===== config.mk =====
export PLATFORM = ihp-sg13g2
export DESIGN_NAME = pop_arbiter_flat
export DESIGN_NICKNAME = d
export VERILOG_FILES = /design/src/rtl/pop_arbiter_if.sv /design/src/rtl/pop_arbiter.sv /design/src/flat_wrapper.sv
export SDC_FILE = /design/constraint.sdc
export NUM_CORES = 1
export LEC_CHECK = 0
export ABC_AREA = 1
export BUFFER_PORTS_ARGS = -buffer_cell sg13g2_buf_4
export CORE_MARGIN = 20
export CORE_UTILIZATION = 50
export CTS_BUF_LIST = sg13g2_buf_4
export CTS_CLUSTER_DIAMETER = 120
export CTS_CLUSTER_SIZE = 7
export DETAILED_ROUTE_END_ITERATION = 12
export GPL_ROUTABILITY_DRIVEN = 1
export PLACE_DENSITY = 0.75
export SYNTH_ARGS = -nofsm -noshare
export SYNTH_HDL_FRONTEND = slang
export SYNTH_SLANG_ARGS = --single-unit

===== constraint.sdc =====
create_clock -name clk -period 4 [get_ports clk]
set_input_delay 0.4 -clock clk [delete_from_list [all_inputs] [get_ports clk]]
set_output_delay 0.4 -clock clk [all_outputs]
set_load 0.02 [all_outputs]

===== src/rtl/pop_arbiter_if.sv =====
// Pop-side and output-side handshake bundle for pop_arbiter.
// The master modport is the arbiter's view; the slave modport is the environment's view.
interface pop_arbiter_if #(
  parameter int NUM_PORTS = 4,
  parameter int WIDTH     = 8
);
  localparam int PW = $clog2(NUM_PORTS);

  logic [NUM_PORTS-1:0]       pop_valid;
  logic [NUM_PORTS*WIDTH-1:0] pop_data;
  logic [NUM_PORTS-1:0]       pop_ready;
  logic                       out_valid;
  logic [WIDTH-1:0]           out_data;
  logic [PW-1:0]              out_port;
  logic                       out_ready;

  modport master (
    input  pop_valid, pop_data, out_ready,
    output pop_ready, out_valid, out_data, out_port
  );

  modport slave (
    output pop_valid, pop_data, out_ready,
    input  pop_ready, out_valid, out_data, out_port
  );
endinterface


===== src/rtl/pop_arbiter.sv =====
// Round-robin merge of NUM_PORTS FIFO pop interfaces into one registered output
// stage; one payload per cycle sustained when downstream keeps out_ready high.
module pop_arbiter_lane #(
  parameter int WIDTH = 8
) (
  input  logic             en,
  input  logic             valid,
  input  logic             sel,
  input  logic [WIDTH-1:0] data,
  output logic             ready,
  output logic [WIDTH-1:0] masked
);
  // Gating on valid again keeps a pop strobe from ever reaching an empty FIFO.
  assign ready  = en & valid & sel;
  assign masked = ready ? data : '0;
endmodule

module pop_arbiter #(
  parameter int NUM_PORTS = 4,
  parameter int WIDTH     = 8,
  parameter int CNT_WIDTH = 16
) (
  input  logic                 clk,
  input  logic                 rst,
  pop_arbiter_if.master        bus,
  output logic [CNT_WIDTH-1:0] grant_count
);
  localparam int PW = $clog2(NUM_PORTS);

  typedef enum logic {EMPTY, FULL} state_t;

  typedef struct packed {
    logic [WIDTH-1:0] data;
    logic [PW-1:0]    port;
  } hold_t;

  state_t state, state_nxt;
  hold_t  hold;

  logic [PW-1:0]                   ptr, gidx;
  logic [PW:0]                     cand;
  logic                            found, can_accept, en, grant, xfer;
  logic [NUM_PORTS-1:0]            sel, ready;
  logic [NUM_PORTS-1:0][WIDTH-1:0] pdata, masked;
  logic [WIDTH-1:0]                cap_data;

  assign can_accept = (state == EMPTY) || bus.out_ready;
  assign en         = can_accept && !rst;
  assign xfer       = (state == FULL) && bus.out_ready;
  assign grant      = |ready;

  // Walk upward from ptr with wrap; cand never exceeds 2*NUM_PORTS-2.
  always_comb begin
    found = 1'b0;
    gidx  = '0;
    cand  = '0;
    for (int k = 0; k < NUM_PORTS; k++) begin
      cand = {1'b0, ptr} + (PW+1)'(k);
      if (cand >= (PW+1)'(NUM_PORTS)) cand = cand - (PW+1)'(NUM_PORTS);
      if (!found && bus.pop_valid[cand[PW-1:0]]) begin
        found = 1'b1;
        gidx  = cand[PW-1:0];
      end
    end
  end

  for (genvar i = 0; i < NUM_PORTS; i++) begin : g_lane
    assign pdata[i] = bus.pop_data[i*WIDTH +: WIDTH];
    assign sel[i]   = found && (gidx == PW'(i));
    pop_arbiter_lane #(.WIDTH(WIDTH)) u_lane (
      .en     (en),
      .valid  (bus.pop_valid[i]),
      .sel    (sel[i]),
      .data   (pdata[i]),
      .ready  (ready[i]),
      .masked (masked[i])
    );
  end

  always_comb begin
    cap_data = '0;
    for (int i = 0; i < NUM_PORTS; i++) cap_data = cap_data | masked[i];
  end

  assign bus.pop_ready = ready;
  assign bus.out_valid = (state == FULL);
  assign bus.out_data  = hold.data;
  assign bus.out_port  = hold.port;

  always_comb begin
    state_nxt = state;
    if (grant)     state_nxt = FULL;
    else if (xfer) state_nxt = EMPTY;
  end

  always_ff @(posedge clk) begin
    if (rst) begin
      state       <= EMPTY;
      hold        <= '0;
      ptr         <= '0;
      grant_count <= '0;
    end else begin
      state <= state_nxt;
      if (grant) begin
        hold <= '{data: cap_data, port: gidx};
        ptr  <= (gidx == PW'(NUM_PORTS-1)) ? '0 : gidx + PW'(1);
      end
      if (xfer) grant_count <= grant_count + CNT_WIDTH'(1);
    end
  end
endmodule


===== src/flat_wrapper.sv =====
// flat-port wrapper written by rule: the top's interface ports become plain ports
module pop_arbiter_flat 
#(
  parameter int NUM_PORTS = 4,
  parameter int WIDTH     = 8,
  parameter int CNT_WIDTH = 16
)
  (clk, rst, grant_count, bus_pop_valid, bus_pop_data, bus_out_ready, bus_pop_ready, bus_out_valid, bus_out_data, bus_out_port);
  pop_arbiter_if #(.NUM_PORTS(NUM_PORTS), .WIDTH(WIDTH)) bus_i ();
  input  logic clk;
  input  logic rst;
  output logic [CNT_WIDTH-1:0] grant_count;
  input wire logic [$bits(bus_i.pop_valid)-1:0] bus_pop_valid;
  input wire logic [$bits(bus_i.pop_data)-1:0] bus_pop_data;
  input wire logic [$bits(bus_i.out_ready)-1:0] bus_out_ready;
  output wire logic [$bits(bus_i.pop_ready)-1:0] bus_pop_ready;
  output wire logic [$bits(bus_i.out_valid)-1:0] bus_out_valid;
  output wire logic [$bits(bus_i.out_data)-1:0] bus_out_data;
  output wire logic [$bits(bus_i.out_port)-1:0] bus_out_port;
  assign bus_i.pop_valid = bus_pop_valid;
  assign bus_i.pop_data = bus_pop_data;
  assign bus_i.out_ready = bus_out_ready;
  assign bus_pop_ready = bus_i.pop_ready;
  assign bus_out_valid = bus_i.out_valid;
  assign bus_out_data = bus_i.out_data;
  assign bus_out_port = bus_i.out_port;
  pop_arbiter #(.NUM_PORTS(NUM_PORTS), .WIDTH(WIDTH), .CNT_WIDTH(CNT_WIDTH)) u_core (.clk(clk), .rst(rst), .bus(bus_i), .grant_count(grant_count));
endmodule

Yosys cells after proc, flatten, opt, wreduce, memory -nomap -nowiden
Index checks and enable logic that the tools add are counted.
{"block": "word_totals", "regBits": 29}
{"block": "op_classes", "reduce_logical": 17, "addsub": 9, "order_cmp": 8, "mux": 27, "n_eq_ne": 3, "bitwise": 12}
{"operator": "$mux W8", "n": 4}
{"operator": "$or A8 B8 Y8", "n": 3}
{"operator": "$mux W2", "n": 9}
{"operator": "$add A16 B1 Y16 const B", "n": 1}
{"operator": "$lt A2 B3 Y1 const B", "n": 4}
{"operator": "$mux W1", "n": 10}
{"operator": "$ge A3 B3 Y1 const B", "n": 3}
{"operator": "$logic_and A1 B1 Y1", "n": 9}
{"operator": "$and A1 B1 Y1", "n": 8}
{"operator": "$bmux W1 S2", "n": 4}
{"operator": "$sub A2 B1 Y2 const B", "n": 4}
{"operator": "$add A2 B2 Y3 const B", "n": 2}
{"operator": "$eq A2 B2 Y1 const B", "n": 2}
{"operator": "$logic_not A1 Y1", "n": 4}
{"operator": "$reduce_or A4 Y1", "n": 1}
{"operator": "$add A2 B1 Y3 const B", "n": 1}
{"operator": "$ge A2 B3 Y1 const B", "n": 1}
{"operator": "$add A2 B1 Y2 const B", "n": 1}
{"operator": "$eq A2 B1 Y1 const B", "n": 1}
{"operator": "$logic_not A2 Y1", "n": 1}
{"operator": "$reduce_bool A2 Y1", "n": 1}
{"operator": "$logic_or A1 B1 Y1", "n": 1}
{"operator": "$not A1 Y1", "n": 1}

Logic depth before layout (Yosys ltp)
Gate-level depths: netlist of the first run.
{"block": "depth", "word_depth": 21, "depth_mapped": 16, "depth_no_buf": 14}

Cells and area by module
A second synthesis of the first run with hierarchy kept.
{"block": "hier_totals", "cells_unflattened": 254, "hier_area_um2": 3251.4}
{"module": "pop_arbiter", "instances": 1, "seq_area_each_um2": 1420.7, "area_each_um2": 2685.3, "cells_each": 178}
{"module": "pop_arbiter_lane", "instances": 4, "seq_area_each_um2": 0.0, "area_each_um2": 141.5, "cells_each": 19}

Least setup slack after synthesis of the first run
Ideal clock, no wire load.
{"block": "synth_timing", "path_kind": "input to output", "start": "in bus_pop_valid[1]", "end": "out bus_pop_ready[1]", "stages": 12, "slack_ns": 2.301, "arrival_ns": 1.299, "t_required_ns": 3.600, "path_cell_list": "inv_1 > o21ai_1 > nand2_1 > nand2_2 > inv_1 > nand3_1 > nand2b_1 > nand2b_1 > buf_4 > buf_4 > nor3_1 > buf_1"}
{"block": "synth_between", "elab_chain_len": 15, "elab_cells_between_ends": 26, "cone_classes": "1 x eq/ne; 16 x mux; 2 x bitwise; 7 x reduce/logical"}
{"element": "start, declared", "line_no": "flat_wrapper.sv:13", "text": "input wire logic [$bits(bus_i.pop_valid)-1:0] bus_pop_valid;"}
{"element": "$bmux W1 S2", "line_no": "pop_arbiter.sv:60", "text": "if (!found && bus.pop_valid[cand[PW-1:0]]) begin"}
{"element": "$mux W1 (not written as such)", "line_no": "pop_arbiter.sv:60"}
{"element": "$mux W1", "line_no": "pop_arbiter.sv:60"}
{"element": "$logic_not A1 Y1", "line_no": "pop_arbiter.sv:60"}
{"element": "$logic_and A1 B1 Y1", "line_no": "pop_arbiter.sv:60"}
{"element": "$mux W1", "line_no": "pop_arbiter.sv:60"}
{"element": "$logic_not A1 Y1", "line_no": "pop_arbiter.sv:60"}
{"element": "$logic_and A1 B1 Y1", "line_no": "pop_arbiter.sv:60"}
{"element": "$mux W1", "line_no": "pop_arbiter.sv:60"}
{"element": "$logic_not A1 Y1", "line_no": "pop_arbiter.sv:60"}
{"element": "$logic_and A1 B1 Y1", "line_no": "pop_arbiter.sv:60"}
{"element": "$mux W2", "line_no": "pop_arbiter.sv:60"}
{"element": "$eq A2 B1 Y1", "line_no": "pop_arbiter.sv:69", "text": "assign sel[i] = found && (gidx == PW'(i));"}
{"element": "$logic_and A1 B1 Y1", "line_no": "pop_arbiter.sv:69"}
{"element": "$and A1 B1 Y1 (*)", "line_no": "pop_arbiter.sv:14", "text": "assign ready = en & valid & sel;"}
{"element": "end, declared", "line_no": "flat_wrapper.sv:16", "text": "output wire logic [$bits(bus_i.pop_ready)-1:0] bus_pop_ready;"}
Every way passes the cells marked *; elsewhere a longest branch is shown, timed or not. The select of a mux whose other input is x is not followed.

Worst setup path in the final report of the first run
{"block": "layout_timing", "start": "reg u_core.ptr[0]", "end": "out bus_pop_ready[3]"}
{"block": "layout_between", "elab_chain_len": 17, "elab_cells_between_ends": 40, "cone_classes": "7 x add/sub; 4 x order compare; 1 x eq/ne; 20 x mux; 1 x bitwise; 7 x reduce/logical"}
{"element": "start, declared", "line_no": "pop_arbiter.sv:40", "text": "logic [PW-1:0] ptr, gidx;"}
{"element": "start signal, assigned", "line_no": "pop_arbiter.sv:106", "text": "ptr <= (gidx == PW'(NUM_PORTS-1)) ? '0 : gidx + PW'(1);"}
{"element": "branches (longest 15 deep; another with $add A2 B1 Y3)"}
{"element": "$logic_and A1 B1 Y1 (*)", "line_no": "pop_arbiter.sv:69"}
{"element": "$and A1 B1 Y1 (*)", "line_no": "pop_arbiter.sv:14"}
Mark *: on every way between the ends. The select of a mux whose other input is x is not followed.

==> results of run 1 <==
==> sequential cells by signal, summed over array words and instances (netlist names) <==
| register | flops |
|---|---|
| u_core.bus.out_data | 8 |
| u_core.bus.out_port | 2 |
| u_core.bus.out_valid | 1 |
| u_core.grant_count | 16 |
| u_core.ptr | 2 |
==> layer usage <==
layer	wire length (um)	global-route usage	vias to the layer above	share of wire
Metal5	0	0	-	0
Metal2	4130	0.194	812	0.56
Metal4	107	0	0	0.015
Metal3	3090	0.111	19	0.42
Metal1	-	-	1024	-
==> per-stage QoR <==
step	cell area (um2)	util	power, uW	hold WS [ps]	cells
after CTS	4610	0.751	1090	307	361
final	4610	0.751	1090	303	361
after global placement	4460	0.727	932	299	349
after global routing	4610	0.751	1160	324	361
after detailed placement	4460	0.727	935	297	349
after floorplan	3520	-	803	339	283
==> cells by family after synthesis <==
logic type,after synthesis
xor+xnor,1
compound gates,17
simple gates,167
flops,29
buf+inv,40
other cells,1
==> final timing paths <==
path	start	end	depth (start not counted)
worst max-delay path	u_core.ptr[0]	bus_pop_ready[3]	12
worst min-delay path	u_core.bus.out_port[1]	u_core.bus.out_port[1]	2
worst max register to register	u_core.ptr[0]	u_core.bus.out_data[5]	17
worst min register to register	u_core.bus.out_port[1]	u_core.bus.out_port[1]	2
==> Yosys cell counts <==
library cell and n:
inv_1 26, nor2_1 43, nor3_1 18, nor2b_1 3, nand3_1 45, inv_2 1
nand4_1 3, nand2_1 36, a21oi_2 3, dfrbpq_1 29, buf_1 7, buf_4 2
nand2_2 6, tiehi 1, buf_2 3, xnor2_1 1, nor2_2 3, a21oi_1 12
nor2b_2 2, nor3_2 2, buf_8 1, nand2b_2 1, nand2b_1 5, o21ai_1 2
==> where the power goes <==
part | switching, uW | total [uW] | internal, uW
Sequential | 21.8 | 482 | 460
Combinational | 287 | 452 | 165
Clock | 68.3 | 153 | 84.2
==> critical path: stages, from the launching register on <==
cell	delay, ps
dfrbpq_1	230
buf_1	170
inv_1	80
nand2_1	40
nand2_1	80
nand2_1	80
nand2_2	60
inv_1	60
nand2_1	50
nand3_1	100
nand3_1	270
nor3_1	150
buf_4	140
==> area by class of cell <==
class	count	area (um2)	area share
Timing Repair Buffer	79	1070	0.233
Multi-Input combinational cell	185	1610	0.349
Clock inverter	3	16.3	0.00354
Clock buffer	9	131	0.0284
Tie cell	29	210	0.0457
Inverter	27	149	0.0323
Sequential cell	29	1420	0.308
==> metrics.cfg, run 1 <==
[run_status]
outcome=finished, final reports clean

[floorplan]
fp.coreArea_mm2=0.00613
start_util=0.540
taps=0
die_h_um=121
dieArea_mm2=0.0147
fp.dieW_um=121
ioPinCount=70
rows=20

[logic_synthesis]
synthMuxAreaShare=0
yosysSeqAreaShare=0.429
synth.largest_area_cell=dfrbpq_1
ys_warn_count=1
synth_simple_gate_area_frac=0.429
synth_comb_area_leader=simple AND/OR/NAND/NOR gates
syn_area_per_cell_um2=13.0
synth_xor_area_frac=0.00438
synth.distinct_cells=24
synth_compound_area_frac=0.0515
post-synth-top-area-fraction=0.429
synth.cell_area_mm2=0.00331
ys_ff_latch=29
synth.area.top_cells=dfrbpq_1 (43%), nand3_1 (12%), nor2_1 (9.4%), nand2_1 (7.9%), nor3_1 (4.9%)
synthCells=255

[placement]
detailed_place_hpwl_um=6170
gpl.final_weighted_congestion=0.545
port_buffers=69
pre_cts_slack_ps=2090

[route]
viasPerCell=5.14
dr.pass1.iters=4
wl_um=7330
routedWlPerCell_um=20.3
final_antenna_net_count=0
drc=0
drt_iter0_markers=101
num_vias=1855

[worst_setup_path]
worstPathRequired_ps=3600
critPathMaxFanout=8
rrSetupSlack_ps=2090
critPathLaunchType=flop
critPathKind=reg2out
endpoint_kind=primary output
worstPathArrival_ps=1730

[clocking]
clk_pin_slew_worst_paths_ps=40
cts_resized=0
clockBufferDepth=2
cts_setup_buffers=0
clock_sinks=29
htreeDepth=3
cts_tree=built
clockRootBuffer=buf_4
clk_latency_ps=210
ctsHoldBuffers=0
cts_buffers=9

[sta]
worst_slack_ps=1870
drv_slew=0
fin_crit_sh=0.533
setup_violations=0
period_minus_slack_ps=2130
fmax_mhz=469
rsz0062_at_grt=no
max_slew_margin=0.893
final.setup.tns_ps=0
tightestPinTransition_ps=267
drv_fanout=0
hold_viol=0
fin_skew_ps=2.51

[run]
cap_violations=0

[final_layout]
final_cell_mix=buf_4 (78), nand3_1 (45), nor2_1 (43), nand2_1 (36)
synthToLayoutAreaGrowth_pct=39.0
drive_above_1_share=0.266
nNetsFinal=399
antenna_cells=0
final_common_cell=buf_4
fill_cells=303

[global_routing]
grt_pass1_wl_um=11700
grt.total_usage=0.0739
gr-total-overflow=0
grt_max_degree=9
grt_pass1_vias=1896
antenna_found_initial=0

[pwr]
p_leak_uw=0.125
powerDensity_mw_per_mm2=236
vdd_drop_max_uv=2310

[min_path]
hold_path.class=reg2reg

No activity file was read; power rests on OpenSTA's default activity.
==> run 2, diff against run 1 <==
--- a/config.mk
+++ b/config.mk
@@ -8,13 +8,13 @@
 export ABC_AREA = 1
 export BUFFER_PORTS_ARGS = -buffer_cell sg13g2_buf_4
 export CORE_MARGIN = 20
-export CORE_UTILIZATION = 50
+export CORE_UTILIZATION = 48
 export CTS_BUF_LIST = sg13g2_buf_4
 export CTS_CLUSTER_DIAMETER = 120
 export CTS_CLUSTER_SIZE = 7
 export DETAILED_ROUTE_END_ITERATION = 12
 export GPL_ROUTABILITY_DRIVEN = 1
-export PLACE_DENSITY = 0.75
+export PLACE_DENSITY = 0.76
 export SYNTH_ARGS = -nofsm -noshare
 export SYNTH_HDL_FRONTEND = slang
 export SYNTH_SLANG_ARGS = --single-unit
==> constraint.sdc (replaced) <==
create_clock -name clk -period 1.75 [get_ports clk]
set_input_delay 0.175 -clock clk [delete_from_list [all_inputs] [get_ports clk]]
set_output_delay 0.175 -clock clk [all_outputs]
set_load 0.02 [all_outputs]
==> metrics.cfg, run 2 (same netlist as run 1, synthesis figures left out) <==
[run_status]
outcome=finished, final reports clean

[global_routing]
grt_pass1_wl_um=12100
gr-total-overflow=0
grt.total_usage=0.0720
antenna_found_initial=0
grt_pass1_vias=1933
grt_max_degree=9

[worst_setup_path]
r2r_cells=16
crit_path_top_delay_cell=dfrbpq_2
crit_start=u_core.ptr[0]
path_cells=buf_2, nor2_1, nand2b_2, nand2_1, inv_1, nand2_1, nand2_2, inv_2, nand3_1, buf_2, nor3_1, buf_4
worstPathRequired_ps=1570
endpoint_kind=primary output
critPathLaunchType=flop
r2r_start=u_core.ptr[0]
r2r-end=u_core.bus.out_data[1]
worstPathArrival_ps=1490
critPathKind=reg2out
critPathMaxFanout=7
critPathMaxStageDelay_ps=230
rrSetupSlack_ps=130

[clocking]
clockRootBuffer=buf_4
clockBufferDepth=2
cts_tree=built
clk_latency_ps=220
htreeDepth=3
clock_sinks=29
cts_buffers=9
clk_pin_slew_worst_paths_ps=40

[route]
final_antenna_net_count=0
drc=0
metal3_length_um=3330
routedWlPerCell_um=20.7
wl_um=7740
metal4_wirelength_um=220
drt_iter0_markers=90
viasPerCell=5.06
metal2_length_um=4200
num_vias=1891
dr.pass1.iters=4

[final_layout]
fin_cells=374
post-route-util=0.731
final_common_cell=buf_4
fill_cells=361
nNetsFinal=412
drive_above_1_share=0.313
antenna_cells=0
largest_register=u_core.grant_count
largest_register_ffs=16
final_cell_mix=buf_4 (79), nand3_1 (45), nor2_1 (37), nand2_1 (35), tiehi (29)
synthToLayoutAreaGrowth_pct=44.5

[sta]
period_minus_slack_ps=1660
setup_violations=0
drv_slew=0
fmax_mhz=602
tightestPinTransition_ps=218
fin_crit_sh=0.949
rsz0062_at_grt=yes
fin_skew_ps=5.83
drv_fanout=0
hold_viol=0
max_slew_margin=0.913
final.setup.tns_ps=0
worst_slack_ps=89.0

[placement]
pre_cts_slack_ps=116
post-place-cells=350
gpl.final_weighted_congestion=0.581
port_buffers=69
detailed_place_hpwl_um=6230

[floorplan]
die_h_um=123
dieArea_mm2=0.0151
fp.dieW_um=123
start_util=0.506
ioPinCount=70
fp.coreArea_mm2=0.00655
taps=0
rows=21

[pwr]
p_leak_uw=0.135
fin_total_pwr_uw=2710
vdd_drop_max_uv=5520
powerDensity_mw_per_mm2=567

[min_path]
hp-start=rst
hold_path.class=in2reg
holdPathEnd=u_core.grant_count[5]
hold_depth=2

[run]
cap_violations=0

[run 2: changes by cell type in the layout (fill, tap and decap cells not counted), moves of 2 or more]
cell and delta:
buf_2 +5, nor3_1 -2, nor2_1 -6, buf_1 +6, inv_2 +2, nor2_2 +6
inv_1 -2, nor3_2 +2
[run 2: repair_timing]
| item | in CTS | in global routing |
|---|---|---|
| gates cloned | 0 | 0 |
| setup buffers | 2 | 10 |
| endpoints found under the setup margin | 4 | 14 |
| hold buffers | 0 | 0 |
| gates resized for setup | 1 | 18 |
| pin swaps | 1 | 9 |
[run 2: metrics by stage]
stage	hold slack, ps	instance area [um2]
after floorplan	308	3520
after global placement	299	4490
after detailed placement	295	4490
after CTS	110	4650
after global routing	99.4	4790
final	123	4790
[run 2: area by class of cell]
class	count	area, um2	area share
clock buffers	9	131	0.0273
clock inverters	3	16.3	0.00341
inverters	27	152	0.0318
multi-input cells	185	1650	0.346
flip-flops and latches	29	1420	0.297
tie cells	29	210	0.0440
repair buffers	92	1200	0.251
[run 2: where the power goes]
| group | internal [uW] | total (uW) | switching (uW) |
|---|---|---|---|
| sequential | 1050 | 1110 | 53.4 |
| combinational | 524 | 1250 | 725 |
| clock | 193 | 357 | 164 |
| total | 1770 | 2710 | 943 |
[run 2: routing by layer]
metal   GRT usage  share of wire  up-vias
Metal3      0.112           0.43       36
Metal5          0              0        -
Metal2      0.185           0.54      799
Metal1          -              -     1056
Metal4          0          0.028        0
[run 2: worst max path at each step]
| stage | to | slack (ps) | cells past startpoint |
|---|---|---|---|
| after floorplan | u_core.grant_count[15] | 330 | 9 |
| after global placement | u_core.grant_count[15] | 170 | 10 |
| after detailed placement | u_core.bus.out_data[1] | 120 | 15 |
| after CTS | bus_pop_ready[2] | 30 | 13 |
| after global routing | bus_pop_ready[3] | -60 | 12 |
| final | bus_pop_ready[3] | 90 | 12 |
[run 2: worst max-delay path, delay by kind of cell, from the launching register on]
kind	cells	cell delay, ps
buffers and inverters	5	490
DFF	1	230
and+or+nand+nor	7	560
==> run 3, diff against run 2 <==
--- a/config.mk
+++ b/config.mk
@@ -15,6 +15,7 @@
 export DETAILED_ROUTE_END_ITERATION = 12
 export GPL_ROUTABILITY_DRIVEN = 1
 export PLACE_DENSITY = 0.76
+export SETUP_SLACK_MARGIN = 0.1
 export SYNTH_ARGS = -nofsm -noshare
 export SYNTH_HDL_FRONTEND = slang
 export SYNTH_SLANG_ARGS = --single-unit
==> metrics.cfg, run 3 (same netlist as run 1, synthesis figures left out) <==
[route]
routedWlPerCell_um=20.3
viasPerCell=5.07
wl_um=7750
drc=0
drt_iter0_markers=109
final_antenna_net_count=0
dr.pass1.iters=4
num_vias=1935

[final_layout]
drive_above_1_share=0.322
fin_cells=382
final_common_cell=buf_4
finish.instance_area_mm2=0.00487
antenna_cells=0
fill_cells=343
synthToLayoutAreaGrowth_pct=47.0
post-route-util=0.743
largest_register_ffs=16
nNetsFinal=420
largest_register=u_core.grant_count
final_cell_mix=buf_4 (79), nand3_1 (45), nor2_1 (38), nand2_1 (34)

[floorplan]
die_h_um=123
dieArea_mm2=0.0151
ioPinCount=70
taps=0
fp.dieW_um=123
rows=21
fp.coreArea_mm2=0.00655
start_util=0.506

[global_routing]
grt_busiest_layer=Metal2
grt_pass1_wl_um=12200
antenna_found_initial=0
gr-total-overflow=0
grt_max_degree=9
grt_use_metal3=0.112
grt_pass1_vias=1942
grt.total_usage=0.0723
use_metal2=0.186
metal4_usage=0

[worst_setup_path]
critPathMaxFanout=6
worstPathArrival_ps=1400
critPathKind=reg2out
crit_buf_inv=3
path_cells=buf_2, nor2_1, nand2b_2, nand2_1, nor2_1, nand2_1, nand3_1, nand3_1, buf_2, nor3_2, buf_4
worstPathRequired_ps=1570
critPathLaunchType=flop
crit_path_top_delay_cell=dfrbpq_2
critPathMaxStageDelay_ps=210
cp_top_family=simple AND/OR/NAND/NOR gates
endpoint_kind=primary output

[placement]
port_buffers=69
place_area_mm2=0.00449
post-place-cells=350
detailed_place_hpwl_um=6230
gpl.final_weighted_congestion=0.581

[sta]
period_minus_slack_ps=1570
hold_viol=0
setup_violations=0
fin_crit_sh=0.897
fmax_mhz=637
final.setup.tns_ps=0
rsz0062_at_grt=yes
tightestPinTransition_ps=213
drv_slew=0
fin_skew_ps=6.70
drv_fanout=0
max_slew_margin=0.915

[clocking]
cts_tree=built
clockRootBuffer=buf_4
ctsHoldBuffers=0
htreeDepth=3
clockBufferDepth=2
clk_pin_slew_worst_paths_ps=40
clock_sinks=29
clk_latency_ps=220
cts_buffers=9

[pwr]
powerDensity_mw_per_mm2=565
p_leak_uw=0.133
fin_total_pwr_uw=2750
vdd_drop_max_uv=7810

[run]
cap_violations=0

[run_status]
outcome=finished, final reports clean

[min_path]
hold_path.class=in2reg

run 3: cell types whose count changed in the layout (fill, tap and decap cells not counted), sizes merged:
cell / previous run / this run
buf: 101 / 109
run 3: cell type report:
cell class	count	area, um2	share of cell area
tie cells	29	210	0.0432
clock buffers	9	131	0.0268
repair buffers	100	1270	0.260
clock inverters	3	16.3	0.00335
inverters	27	152	0.0313
multi-input cells	185	1670	0.343
flip-flops and latches	29	1420	0.292
run 3: power by group:
group | total, uW | switching (uW) | internal, uW
registers | 1110 | 49.2 | 1060
clock network | 357 | 164 | 193
logic | 1290 | 736 | 553
run 3: timing repair:
action                     4_1_cts  5_1_grt
setup buffers                    6       14
gates resized for setup          6       19
cloned                           0        0
pin swaps                        4       14
setup endpoints to repair        5       16
run 3: worst register-to-register path, stage by stage (launching register included):
cell      delay [ps]
dfrbpq_2         210
buf_2             90
nor2_1            60
nand2b_2         100
nand2_1           60
nor2_1            90
nand2_1           70
nand3_1           70
nand3_1          110
buf_1             90
buf_2             80
nor2_2           150
nand3_1          110
nand2_1           50
nor2_1            40
nor2_1            60
run 3: worst paths after layout:
path	cells after the start	end	from	slack [ps]
hold reg to reg	2	u_core.bus.out_port[1]	u_core.bus.out_port[1]	300
setup reg to reg	15	u_core.bus.out_data[0]	u_core.ptr[0]	190
setup / recovery	11	bus_pop_ready[3]	u_core.ptr[0]	180
hold / removal	2	u_core.grant_count[5]	rst	120
run 3: metrics by stage:
stage,worst slack [ps],hold slack [ps]
3_3_place_gp,172,299
4_1_cts,117,110
5_1_grt,15.3,99.4
3_5_place_dp,116,295
6_report,179,123
2_1_floorplan,329,308
run 3: layer usage:
metal | wire length (um) | share of wire
Metal5 | 20 | 0.0026
Metal4 | 235 | 0.030
Metal2 | 4180 | 0.54
Metal3 | 3310 | 0.43
